===== config.mk =====
export PLATFORM = ihp-sg13g2
export DESIGN_NAME = scalar_ex_mem_reg
export DESIGN_NICKNAME = d
export VERILOG_FILES = /design/src/rtl/scalar_pipe_pkg.sv /design/src/rtl/scalar_ex_mem_reg_skid_buffer.sv /design/src/rtl/scalar_ex_mem_reg.sv
export SDC_FILE = /design/constraint.sdc
export NUM_CORES = 1
export LEC_CHECK = 0
export ABC_CLOCK_PERIOD_IN_PS = 1700
export BUFFER_PORTS_ARGS = -buffer_cell sg13g2_buf_2
export CORE_UTILIZATION = 55
export DETAILED_ROUTE_END_ITERATION = 7
export GPL_TIMING_DRIVEN = 0
export HOLD_SLACK_MARGIN = 0.12
export PLACE_DENSITY = 0.82
export SLEW_MARGIN = 30
export SYNTH_ARGS = -nofsm -noshare
export SYNTH_HDL_FRONTEND = slang
export SYNTH_SLANG_ARGS = --single-unit

===== constraint.sdc =====
create_clock -name clk -period 1.7 [get_ports clk]
set_input_delay 0.17 -clock clk [delete_from_list [all_inputs] [get_ports clk]]
set_output_delay 0.17 -clock clk [all_outputs]
set_load 0.03 [all_outputs]

===== src/rtl/scalar_pipe_pkg.sv =====
// -----------------------------------------------------------------------------
// scalar_pipe_pkg
//   Shared types for the scalar execute -> memory pipeline boundary.
//   - EX_N / EX_RA_W : datapath and register-address widths of the payload.
//   - ex_mem_t       : payload carried from execute to memory.
//   - FLAG_*         : bit positions inside the 4-bit {N,Z,C,V} flag vector.
//   - buf_state_t    : occupancy state of the 2-entry skid buffer.
// -----------------------------------------------------------------------------
package scalar_pipe_pkg;

  localparam int EX_N    = 24;
  localparam int EX_RA_W = 4;

  // Flag vector layout is {N,Z,C,V}, MSB first.
  localparam int FLAG_N = 3;
  localparam int FLAG_Z = 2;
  localparam int FLAG_C = 1;
  localparam int FLAG_V = 0;

  typedef struct packed {
    logic [EX_N-1:0]    result;
    logic [EX_N-1:0]    store_data;
    logic [EX_RA_W-1:0] rd;
    logic               reg_write;
    logic               mem_write;
    logic               mem_to_reg;
  } ex_mem_t;

  // EMPTY: nothing held. ONE: MAIN valid. TWO: MAIN and SKID valid.
  typedef enum logic [1:0] {
    EMPTY = 2'd0,
    ONE   = 2'd1,
    TWO   = 2'd2
  } buf_state_t;

  // Convenience packer for the {N,Z,C,V} flag vector.
  function automatic logic [3:0] pack_flags(input logic n, input logic z,
                                            input logic c, input logic v);
    logic [3:0] f;
    f         = '0;
    f[FLAG_N] = n;
    f[FLAG_Z] = z;
    f[FLAG_C] = c;
    f[FLAG_V] = v;
    return f;
  endfunction

endpackage


===== src/rtl/scalar_ex_mem_reg_skid_buffer.sv =====
// -----------------------------------------------------------------------------
// skid_buffer
//   Generic 2-entry valid/ready buffer. MAIN drives out_data; SKID catches the
//   one extra beat that may arrive while the consumer stalls. in_ready and
//   out_valid are both flops, so there is no combinational path from
//   out_ready to in_ready.
//
// Handshake: a beat transfers on a rising edge where valid and ready are both
//   high. Upstream (in_*) may not rely on in_ready changing within a cycle;
//   downstream sees out_data held bit-stable while out_valid=1 and
//   out_ready=0. flush empties the buffer and drops the incoming beat.
//
// Ports:
//   clk, rst          clock, synchronous active-high reset
//   flush             discard held and incoming beats
//   in_valid/in_ready/in_data     upstream handshake and payload
//   out_valid/out_ready/out_data  downstream handshake and payload
//   state             current occupancy (debug observation)
// -----------------------------------------------------------------------------
module skid_buffer
  import scalar_pipe_pkg::*;
#(
  parameter int W = 8
) (
  input  logic         clk,
  input  logic         rst,
  input  logic         flush,
  input  logic         in_valid,
  output logic         in_ready,
  input  logic [W-1:0] in_data,
  output logic         out_valid,
  input  logic         out_ready,
  output logic [W-1:0] out_data,
  output buf_state_t   state
);

  buf_state_t   state_q;
  buf_state_t   state_d;
  logic         in_ready_q;
  logic         out_valid_q;
  logic         accept;
  logic         pop;
  logic         load_main_in;
  logic         load_main_skid;
  logic         load_skid;
  logic [W-1:0] main_q;
  logic [W-1:0] skid_q;

  assign accept = in_valid & in_ready_q & ~flush;
  assign pop    = out_valid_q & out_ready;

  // State register. in_ready/out_valid are registered decodes of the next
  // state so they are available at the start of every cycle.
  always_ff @(posedge clk) begin
    if (rst) begin
      state_q     <= EMPTY;
      in_ready_q  <= 1'b1;
      out_valid_q <= 1'b0;
    end else begin
      state_q     <= state_d;
      in_ready_q  <= (state_d != TWO);
      out_valid_q <= (state_d != EMPTY);
    end
  end

  // Next-state logic.
  always_comb begin
    state_d = state_q;
    if (flush) begin
      state_d = EMPTY;
    end else begin
      unique case (state_q)
        EMPTY: if (accept) state_d = ONE;
        ONE: begin
          if (accept && !pop)      state_d = TWO;
          else if (pop && !accept) state_d = EMPTY;
          else                     state_d = ONE;
        end
        TWO:     if (pop) state_d = ONE;
        default: state_d = EMPTY;
      endcase
    end
  end

  // Output / datapath-control logic. accept already excludes flush, so the
  // load strobes need no further gating; a MAIN<=SKID move on a flushed pop
  // is harmless because out_valid drops anyway.
  always_comb begin
    load_main_in   = 1'b0;
    load_main_skid = 1'b0;
    load_skid      = 1'b0;
    unique case (state_q)
      EMPTY: load_main_in = accept;
      ONE: begin
        load_main_in = accept & pop;
        load_skid    = accept & ~pop;
      end
      TWO:     load_main_skid = pop;
      default: ;
    endcase
  end

  // MAIN is reset so the outputs read zero after reset.
  always_ff @(posedge clk) begin
    if (rst) begin
      main_q <= '0;
    end else if (load_main_in) begin
      main_q <= in_data;
    end else if (load_main_skid) begin
      main_q <= skid_q;
    end
  end

  // SKID is only ever read after it has been loaded, so it needs no reset.
  always_ff @(posedge clk) begin
    if (load_skid) begin
      skid_q <= in_data;
    end
  end

  assign in_ready  = in_ready_q;
  assign out_valid = out_valid_q;
  assign out_data  = main_q;
  assign state     = state_q;

endmodule


===== src/rtl/scalar_ex_mem_reg.sv =====
// -----------------------------------------------------------------------------
// scalar_ex_mem_reg
//   Execute -> memory pipeline register. Captures the ALU result, store data
//   and writeback/memory controls into a 2-entry skid buffer and presents them
//   to the memory stage. Also owns the architectural NZCV flag register,
//   updated when a set_flags instruction is accepted (program order), not
//   when it leaves the stage.
//
// Handshake: in_valid/in_ready and out_valid/out_ready transfer on a rising
//   edge with both high; in_ready is a flop; out_* hold steady while stalled.
//
// Ports:
//   clk, rst                    clock, synchronous active-high reset
//   in_valid, in_ready          execute-side handshake
//   in_result, in_flags, in_store_data, in_rd,
//   in_reg_write, in_mem_write, in_mem_to_reg, in_set_flags  instruction
//   flush                       drop buffered and incoming instructions
//   out_valid, out_ready        memory-side handshake
//   out_result, out_store_data, out_rd,
//   out_reg_write, out_mem_write, out_mem_to_reg             instruction
//   flags_q                     architectural {N,Z,C,V}
//   dbg_state                   skid-buffer occupancy (debug)
//   stall_cnt                   saturating count of stalled cycles, present
//                               only when SCALAR_EX_STALL_CNT_EN is defined
//
// N and RA_W must match EX_N / EX_RA_W of scalar_pipe_pkg (payload struct).
// -----------------------------------------------------------------------------
module scalar_ex_mem_reg
  import scalar_pipe_pkg::*;
#(
  parameter int N    = EX_N,
  parameter int RA_W = EX_RA_W
) (
  input  logic            clk,
  input  logic            rst,
  input  logic            in_valid,
  output logic            in_ready,
  input  logic [N-1:0]    in_result,
  input  logic [3:0]      in_flags,
  input  logic [N-1:0]    in_store_data,
  input  logic [RA_W-1:0] in_rd,
  input  logic            in_reg_write,
  input  logic            in_mem_write,
  input  logic            in_mem_to_reg,
  input  logic            in_set_flags,
  input  logic            flush,
  output logic            out_valid,
  input  logic            out_ready,
  output logic [N-1:0]    out_result,
  output logic [N-1:0]    out_store_data,
  output logic [RA_W-1:0] out_rd,
  output logic            out_reg_write,
  output logic            out_mem_write,
  output logic            out_mem_to_reg,
  output logic [3:0]      flags_q,
  output buf_state_t      dbg_state
`ifdef SCALAR_EX_STALL_CNT_EN
  ,
  output logic [15:0]     stall_cnt
`endif
);

  ex_mem_t    in_pkt;
  ex_mem_t    out_pkt;
  logic       accept;
  logic [3:0] flags_r;

  always_comb begin
    in_pkt            = '0;
    in_pkt.result     = in_result;
    in_pkt.store_data = in_store_data;
    in_pkt.rd         = in_rd;
    in_pkt.reg_write  = in_reg_write;
    in_pkt.mem_write  = in_mem_write;
    in_pkt.mem_to_reg = in_mem_to_reg;
  end

  skid_buffer #(
    .W($bits(ex_mem_t))
  ) u_skid (
    .clk       (clk),
    .rst       (rst),
    .flush     (flush),
    .in_valid  (in_valid),
    .in_ready  (in_ready),
    .in_data   (in_pkt),
    .out_valid (out_valid),
    .out_ready (out_ready),
    .out_data  (out_pkt),
    .state     (dbg_state)
  );

  assign out_result     = out_pkt.result;
  assign out_store_data = out_pkt.store_data;
  assign out_rd         = out_pkt.rd;
  assign out_reg_write  = out_pkt.reg_write;
  assign out_mem_write  = out_pkt.mem_write;
  assign out_mem_to_reg = out_pkt.mem_to_reg;

  // Same acceptance condition the buffer uses; flags follow acceptance so a
  // younger instruction in execute already sees the older one's flags.
  assign accept = in_valid & in_ready & ~flush;

  always_ff @(posedge clk) begin
    if (rst) begin
      flags_r <= 4'b0000;
    end else if (accept && in_set_flags) begin
      flags_r <= in_flags;
    end
  end

  assign flags_q = flags_r;

`ifdef SCALAR_EX_STALL_CNT_EN
  logic [15:0] stall_cnt_r;

  // Counts cycles the memory stage refuses a valid entry; saturates, and
  // survives flush so it reflects the whole run since reset.
  always_ff @(posedge clk) begin
    if (rst) begin
      stall_cnt_r <= 16'h0000;
    end else if (out_valid && !out_ready && stall_cnt_r != 16'hFFFF) begin
      stall_cnt_r <= stall_cnt_r + 16'h0001;
    end
  end

  assign stall_cnt = stall_cnt_r;
`endif

endmodule


# == Word-level counts from Yosys, hierarchy flattened ==
# Index checks and enable logic that the tools add are counted.
# word_totals
elab_cells,35
ram_bits,0
n_memories,0
ff_bits,118
romBits,0
latch_bits,0
output_inout_bits,63
# op_classes
mux,11
n_mul,0
order_cmp,0
n_bitwise,7
add_sub_neg,0
reduce_logical,8
shift,0
n_div,0
eq_ne,3
# op_table
cell,n
55-bit two-way mux,2
2-bit two-way mux,4
2-bit case mux with 3 select lines,1
1-bit AND,5
2-bit nonzero test,2
1-bit logical AND,3
1-bit two-way mux,3
2-bit by 1-bit == test with 1-bit output (second input constant),1
2-bit == test (second input constant),1
1-bit zero test,2
2-bit zero test,1
2-bit != test (second input constant),1
1-bit inverter,2
1-bit case mux with 2 select lines,1

# == Depth between registers and ports, before layout ==
# Gate-level depths: netlist of the first run.
# logic_depth
word_depth,9
depth_mapped,7
mapped_depth_nobuf,4

# == Modules after synthesis ==
# From an unflattened synthesis of the first run, not the netlist that was laid out.
# hier_totals
hier_cells,476
area_unflattened_um2,10369.1
# by_module_without_submodules
mod,area_each_um2,n_inst,cells_each,seq_area_each_um2
skid_buffer,9975.3,1,456,5584.7
scalar_ex_mem_reg,393.7,1,20,196.0

# == Least setup slack after synthesis of the first run ==
# OpenSTA, ideal clock, no wires.
# synth_timing
path_type,flip-flop to flip-flop
startpoint,"register u_skid.state_q[1], in the netlist u_skid.state[1]"
endpoint,"register u_skid.main_q[10], in the netlist u_skid.out_data[10]"
required_ns,1.562
t_arrival_ns,0.972
stages_incl_launch_ff,8
path_buffers,3
setup_slack_ns,0.590
setup_ns,0.138
path_cell_list,dfrbpq_1 > buf_16 > nor2b_2 > and2_2 > buf_16 > buf_16 > nand2_2 > a221oi_1
# synth_between
elab_chain_cells,3
word_cells_on_any_way,7
classes_between,eq/ne (2); mux (3); reduce/logical (2)
# synth_lines
element,line,source
from (decl),scalar_ex_mem_reg_skid_buffer.sv:37,buf_state_t state_q;
from (signal assigned),scalar_ex_mem_reg_skid_buffer.sv:60,state_q <= state_d;
"2-bit by 1-bit == test with 1-bit output, or another cell as far along",scalar_ex_mem_reg_skid_buffer.sv:92,unique case (state_q)
1-bit case mux with 2 select lines / 1-bit two-way mux (equally long branches),scalar_ex_mem_reg_skid_buffer.sv:92,
55-bit two-way mux / 2-bit nonzero test (equally long branches),--,
to (signal assigned),scalar_ex_mem_reg_skid_buffer.sv:108,main_q <= in_data;
to (signal assigned),scalar_ex_mem_reg_skid_buffer.sv:110,main_q <= skid_q;
to (decl),scalar_ex_mem_reg_skid_buffer.sv:46,logic [W-1:0] main_q;
# Parallel ways exist; a longest one is shown, timed or not.
# A chain may end at the register's enable or synchronous reset.

# == Worst setup path in the final report of the first run ==
# layout_timing
startpoint,"register u_skid.in_ready_q, in the netlist u_skid.in_ready"
endpoint,"register u_skid.main_q[47], in the netlist u_skid.out_data[47]"
# layout_between
elab_chain_cells,5
word_cells_on_any_way,6
classes_between,mux (2); bitwise (3); reduce/logical (1)
# layout_lines
element,line,source
from (decl),scalar_ex_mem_reg_skid_buffer.sv:39,logic in_ready_q;
from (signal assigned),scalar_ex_mem_reg_skid_buffer.sv:61,in_ready_q <= (state_d != TWO);
1-bit AND (*) (2 in series),scalar_ex_mem_reg_skid_buffer.sv:49,assign accept = in_valid & in_ready_q & ~flush;
1-bit AND,scalar_ex_mem_reg_skid_buffer.sv:95,load_main_in = accept & pop;
1-bit case mux with 2 select lines (*),scalar_ex_mem_reg_skid_buffer.sv:92,
55-bit two-way mux / 2-bit nonzero test (equally long branches),--,
# Mark *: on every way between the ends. The rest lies on a longest branch, timed or not.

==> results.ini, run 1 <==
[run]
maxCapViolations=0

[logic_synthesis]
syn_avg_cell_area_um2=22.00
ys_ff_latch=118
syn-cell-area_um2=10520
seq_area_frac_synth_pct=54.97
ys_top_cells_by_area=dfrbpq_1 (55%), mux2_1 (9.5%), a221oi_1 (7.6%), a22oi_1 (5.8%), nand2_2 (5.5%)
ys.flop_type=dfrbpq_1
yosysWarnings=1
synth.distinct_cells=26
yosys.area.top_type_share_pct=54.97
synth_largest_area_cell=dfrbpq_1
syn_inst=478

[timing]
report.final.slew_viol_count=0
slew_headroom_pct=88.65
max_freq_mhz=634.6
whs_ns=0.1545
drv_fanout=1
rsz0062_at_grt=false
setup_viol=0
setup_tns_ns=0
period_share_pct=92.70
skew_ns=0.009144
tightest_slew_ns=0.2846
min_period_ns=1.576
hold_viol_final=0

[route]
wirelength_mm=24.34
dr_wl_metal3_mm=9.818
drtIter0Drc=305
wl_per_cell_um=27.13
ant_nets=0
drcViolationCount=0
via_per_inst=5.687
first_pass_iters=4
vias=5101
wl_metal4_mm=1.208
wl_metal2_mm=13.31

[clock_tree]
cts_tree=built
cts_root_buf=buf_4
cts_buffer_depth=3
clkLatencyLatePin_ns=0.43
h-tree-depth=5
cts_buffers=49
cts.sinks=118
clk_pin_slew_ns=0.04

[min_path]
min_path_type=input port to flip-flop
min_path_cells=3

[power_and_ir_drop]
p_switching_mw=1.440
swShare_pct=18.82
power.total_mw=7.654
peakVddDrop_v=0.006959
p_leak_nw=372.9
sequentialPowerShare_pct=59.2
comb_power_share_pct=10.9
clockPowerShare_pct=29.8
p_int_mw=6.214
p_per_area_nw_per_um2=511.7

[floorplan]
die_h_um=173.3
die_w_um=173.3
core_um2=18750
row_count=36
ioPinCount=128
die_area_um2=30030
n_tap_cell=0
start_util_pct=56.11

[grt]
grt_pass1_vias=5411
grt.total_usage_pct=11.08
grt_remaining_overflow=0
grt_max_degree=17
grt_pass1_wl_mm=38.28
antenna_found_initial=0

[finish]
drive_above_1_share_pct=31.22
finalNonFillerCells=897
area_growth_pct=42.23
layout.nets=954
num_antenna_cells=0
fillers=709

[placed_design]
numPortBuffers=126
dp_hpwl_mm=17.04
numPlacedInstances=763
gp_congestion=0.5245

[worst_setup_path]
path_class=flip-flop to flip-flop
worst_ep_arrival_time_ns=1.84
rr_worst_depth=9
startpoint_type=flip-flop
crit_fanout=8
required_ns=1.96
crit_path_end_kind=flip-flop

[status]
failed_checks=fanout limit
status=complete, but fails checks

## power by group through the flow
stage	Combinational (mW)	Sequential [mW]	Clock, mW
3_3_place_gp	0.680	4.55	0
4_1_cts	0.823	4.53	2.30
6_report	0.837	4.53	2.28
3_5_place_dp	0.718	4.57	0
2_1_floorplan	0.397	4.60	0
5_1_grt	0.906	4.56	2.46
## worst max-delay path, stage by stage, from the launching register on
cell,delay [ns]
dfrbpq_1,0.21
nand2_2,0.07
buf_4,0.09
nor3_2,0.09
buf_8,0.10
buf_2,0.15
buf_4,0.14
buf_1,0.19
a22oi_1,0.16
a221oi_1,0.21
## metal layers
layer   share of wire (%)  GRT usage (%)  up-vias
Metal1                  -              -     2537
Metal2                 55          29.97     2371
Metal3                 40          15.80      193
Metal4                5.0         0.2997        0
Metal5                  0              0        -
## layout by cell type (no fill, tap or decap)
cell type and instances:
nand2_2 53, nor2_1 4, and2_2 1, nand2_1 9, inv_1 66, and2_1 3
nor3_1 2, tiehi 118, nand3_1 1, dlygate4sd3_1 72, buf_4 47, or3_1 1
mux2_1 55, a21oi_1 6, dfrbpq_1 118, and3_1 2, buf_2 134, nand2b_1 4
o21ai_1 1, nor2b_2 1, buf_16 12, nor2_2 1, a22oi_1 56, buf_1 43
a221oi_1 55, a21o_1 1, buf_8 29, nor3_2 2
## path summary, 6_finish.rpt
kind | endpoint | from | slack (ns)
max | u_skid.out_data[47]$_SDFFE_PP0P_ | u_skid.in_ready$_SDFF_PP1_ | 0.12
min | u_skid.out_data[24]$_SDFFE_PP0P_ | rst | 0.15
max reg2reg | u_skid.out_data[47]$_SDFFE_PP0P_ | u_skid.in_ready$_SDFF_PP1_ | 0.12
min reg2reg | u_skid.out_data[30]$_SDFFE_PP0P_ | u_skid.skid_q[30]$_DFFE_PP_ | 0.30
## cells by family (layout without fill, tap and decap cells)
kind of cell / after synthesis / count (layout) / share of synthesized area [%]
mux: 55 / 55 / 9.490
compound gates: 119 / 119 / 14.09
other cells: 1 / 118 / 0.06902
simple gates: 84 / 84 / 8.247
buf+inv: 101 / 403 / 13.13
flops: 118 / 118 / 54.97
## state kept, by name (all words and copies together), names as in the netlist
signal            cells
u_skid.skid_q        55
flags_q               4
u_skid.state          2
u_skid.out_data      55
u_skid.in_ready       1
u_skid.out_valid      1
## metrics by stage
step	worst slack [ns]	util [%]	instance area, µm²
5_1_grt	0.04049	79.80	14960
3_5_place_dp	-0.1635	68.36	12820
4_1_cts	0.004882	79.52	14910
6_report	0.1241	79.80	14960
3_3_place_gp	0.5738	66.73	12510
2_1_floorplan	0.5896	-	11370
## synth_stat cells, types with 6 or more instances
master,number
buf_8,13
a21oi_1,6
mux2_1,55
buf_16,12
a221oi_1,55
a22oi_1,56
inv_1,56
buf_1,9
buf_4,11
nand2_2,53
nand2_1,9
dfrbpq_1,118
## final cells by class
class | instances | area [µm²] | area share (%)
Tie cell | 118 | 856.4 | 5.725
Timing Repair Buffer | 243 | 2682 | 17.93
Clock buffer | 49 | 856.4 | 5.725
Inverter | 56 | 304.8 | 2.038
Clock inverter | 10 | 54.43 | 0.3639
Sequential cell | 118 | 5781 | 38.64
Buffer | 45 | 1076 | 7.192
Multi-Input combinational cell | 258 | 3349 | 22.39
## repair_timing
item / CTS / global route
endpoints found under the setup margin: 64 / 61
gates resized for setup: 3 / 9
endpoints found under the hold margin: 118 / 0
setup buffers: 0 / 3
hold buffers: 72 / 0
pin swaps: 0 / 2
cloned: 0 / 0
No activity file was read; power rests on OpenSTA's default activity.
==> run 2: changes to the inputs <==
BUFFER_PORTS_ARGS = -buffer_cell sg13g2_buf_4   (was -buffer_cell sg13g2_buf_2)
==> run 2 against run 1 <==
Net effect: the flow still finishes with violations (fanout limit); sequential share of layout area is 1.5 points lower; power grew 1.1%; fmax is 1.0% lower; register-to-register slack worse by 0.02 ns; sequential power barely moved; critical path type unchanged; largest cell class unchanged; largest power group unchanged.
==> results.ini, run 2 (same netlist as run 1, synthesis figures left out) <==
[timing]
rsz0062_at_grt=false
skew_ns=0.008603
whs_ns=0.1457
setup_viol=0
fin_ws_ns=0.1074
slew_headroom_pct=88.61
tightest_slew_ns=0.2856
max_freq_mhz=627.9
report.final.slew_viol_count=0
hold_viol_final=0
min_period_ns=1.593
drv_fanout=1
period_share_pct=93.68

[status]
failed_checks=fanout limit
status=complete, but fails checks

[worst_setup_path]
r2r-start=u_skid.in_ready$_SDFF_PP1_
worst_ep_arrival_time_ns=1.90
path_common_cell=dlygate4sd3_1
max_stage_delay_ns=0.39
reg2reg_to=flags_q[2]$_SDFFE_PP0P_
path_class=flip-flop to flip-flop
reg2reg_slack_ns=0.11
required_ns=2.01
crit_path_end_kind=flip-flop
startpoint_type=flip-flop
rr_worst_depth=6
crit_chain=nand2_2 -> nor3_2 -> nand2_1 -> dlygate4sd3_1 -> a21oi_1 -> dlygate4sd3_1
crit_fanout=8
crit_slowest_cell=dlygate4sd3_1

[grt]
antenna_found_initial=0
grt_max_degree=17
grt_remaining_overflow=0
grt_pass1_vias=5284
grt.total_usage_pct=11.04
grt_pass1_wl_mm=37.79

[power_and_ir_drop]
p_per_area_nw_per_um2=496.9
p_leak_nw=365.5
peakVddDrop_v=0.005365

[route]
drcViolationCount=0
drtIter0Drc=242
wirelength_mm=24.33
first_pass_iters=5
ant_nets=0
via_per_inst=5.589
vias=4980
wl_per_cell_um=27.31

[finish]
area_growth_pct=48.03
num_antenna_cells=0
multi_input_area_um2=3349
mostFrequentLayoutCell=buf_4
final-seq-area_um2=5781
layout.nets=948
finalNonFillerCells=891
final_cell_mix=buf_4 (172), dfrbpq_1 (118), tiehi (118), dlygate4sd3_1 (69), inv_1 (66)
design_area_um2=15570
drive_above_1_share_pct=31.43
final_core_util_pct=83.05
fillers=617

[placed_design]
dp_hpwl_mm=16.99
numPortBuffers=126
gp_congestion=0.5250
dp_slack_ns=-0.1664
dpl_cell_area_um2=13500
numPlacedInstances=763

[clock_tree]
cts_buffer_depth=3
cts_tree=built
h-tree-depth=5
cts.sinks=118
cts_buffers=49
clkLatencyLatePin_ns=0.43
clk_pin_slew_ns=0.04
cts_root_buf=buf_4

[floorplan]
die_area_um2=30030
die_w_um=173.3
start_util_pct=56.11
n_tap_cell=0
die_h_um=173.3
core_um2=18750
ioPinCount=128
row_count=36

[run]
maxCapViolations=0

[min_path]
min_path_cells=3
hp-start=rst
min_to=u_skid.out_data[23]$_SDFFE_PP0P_
min_path_type=input port to flip-flop

==> run 2: layout make-up <==
class / count / share of cell area [%]
sequential: 118 / 37.13
inverter: 56 / 1.958
tie: 118 / 5.501
clock inverter: 10 / 0.3496
multi-input combinational: 258 / 21.51
buffer: 45 / 6.911
clock buffer: 49 / 5.501
timing repair buffer: 237 / 21.14
==> run 2: metrics by stage <==
step                setup TNS [ns]  total power, mW
floorplan                        0            5.001
global placement                 0            5.303
detailed placement          -7.769            5.359
CTS                              0            7.711
global route                     0            8.010
finish                           0            7.736
==> run 2: worst max path at each step <==
stage / from / to / cells after the start
2_1_floorplan: u_skid.state[1]$_SDFF_PP0_ / u_skid.out_data[10]$_SDFFE_PP0P_ / 7
3_3_place_gp: rst / u_skid.out_data[42]$_SDFFE_PP0P_ / 4
3_5_place_dp: in_valid / u_skid.skid_q[3]$_DFFE_PP_ / 9
4_1_cts: u_skid.in_ready$_SDFF_PP1_ / u_skid.out_data[0]$_SDFFE_PP0P_ / 7
5_1_grt: u_skid.out_valid$_SDFF_PP0_ / u_skid.out_data[34]$_SDFFE_PP0P_ / 8
6_report: u_skid.in_ready$_SDFF_PP1_ / flags_q[2]$_SDFFE_PP0P_ / 6
==> run 2: per-layer routing <==
metal | wire length (µm) | GRT usage (%) | part of all wire, % | vias to the layer above
Metal1 | - | - | - | 2526
Metal3 | 9795 | 15.63 | 40 | 138
Metal4 | 904 | 0.7042 | 3.7 | 0
Metal2 | 13630 | 29.58 | 56 | 2316
Metal5 | 0 | 0 | 0 | -
==> run 2: where the power goes <==
part	switching (mW)	internal [mW]	total [mW]
sequential	0.198	4.35	4.54
clock	0.873	1.41	2.29
combinational	0.387	0.520	0.908
total	1.46	6.28	7.74
==> run 2: critical path, delay by kind of cell (launching register included) <==
| kind | cells | cell delay (ns) |
|---|---|---|
| buffers and inverters | 2 | 0.76 |
| AND/OR/NAND/NOR | 3 | 0.43 |
| flip-flops | 1 | 0.21 |
| AO/OA/AOI/OAI | 1 | 0.06 |
==> run 2: repair_timing <==
action / 4_1_cts / 5_1_grt
setup endpoints to repair: 64 / 81
setup buffers: 0 / 0
endpoints found under the hold margin: 118 / 0
resized for setup: 2 / 11
hold buffers: 69 / 0
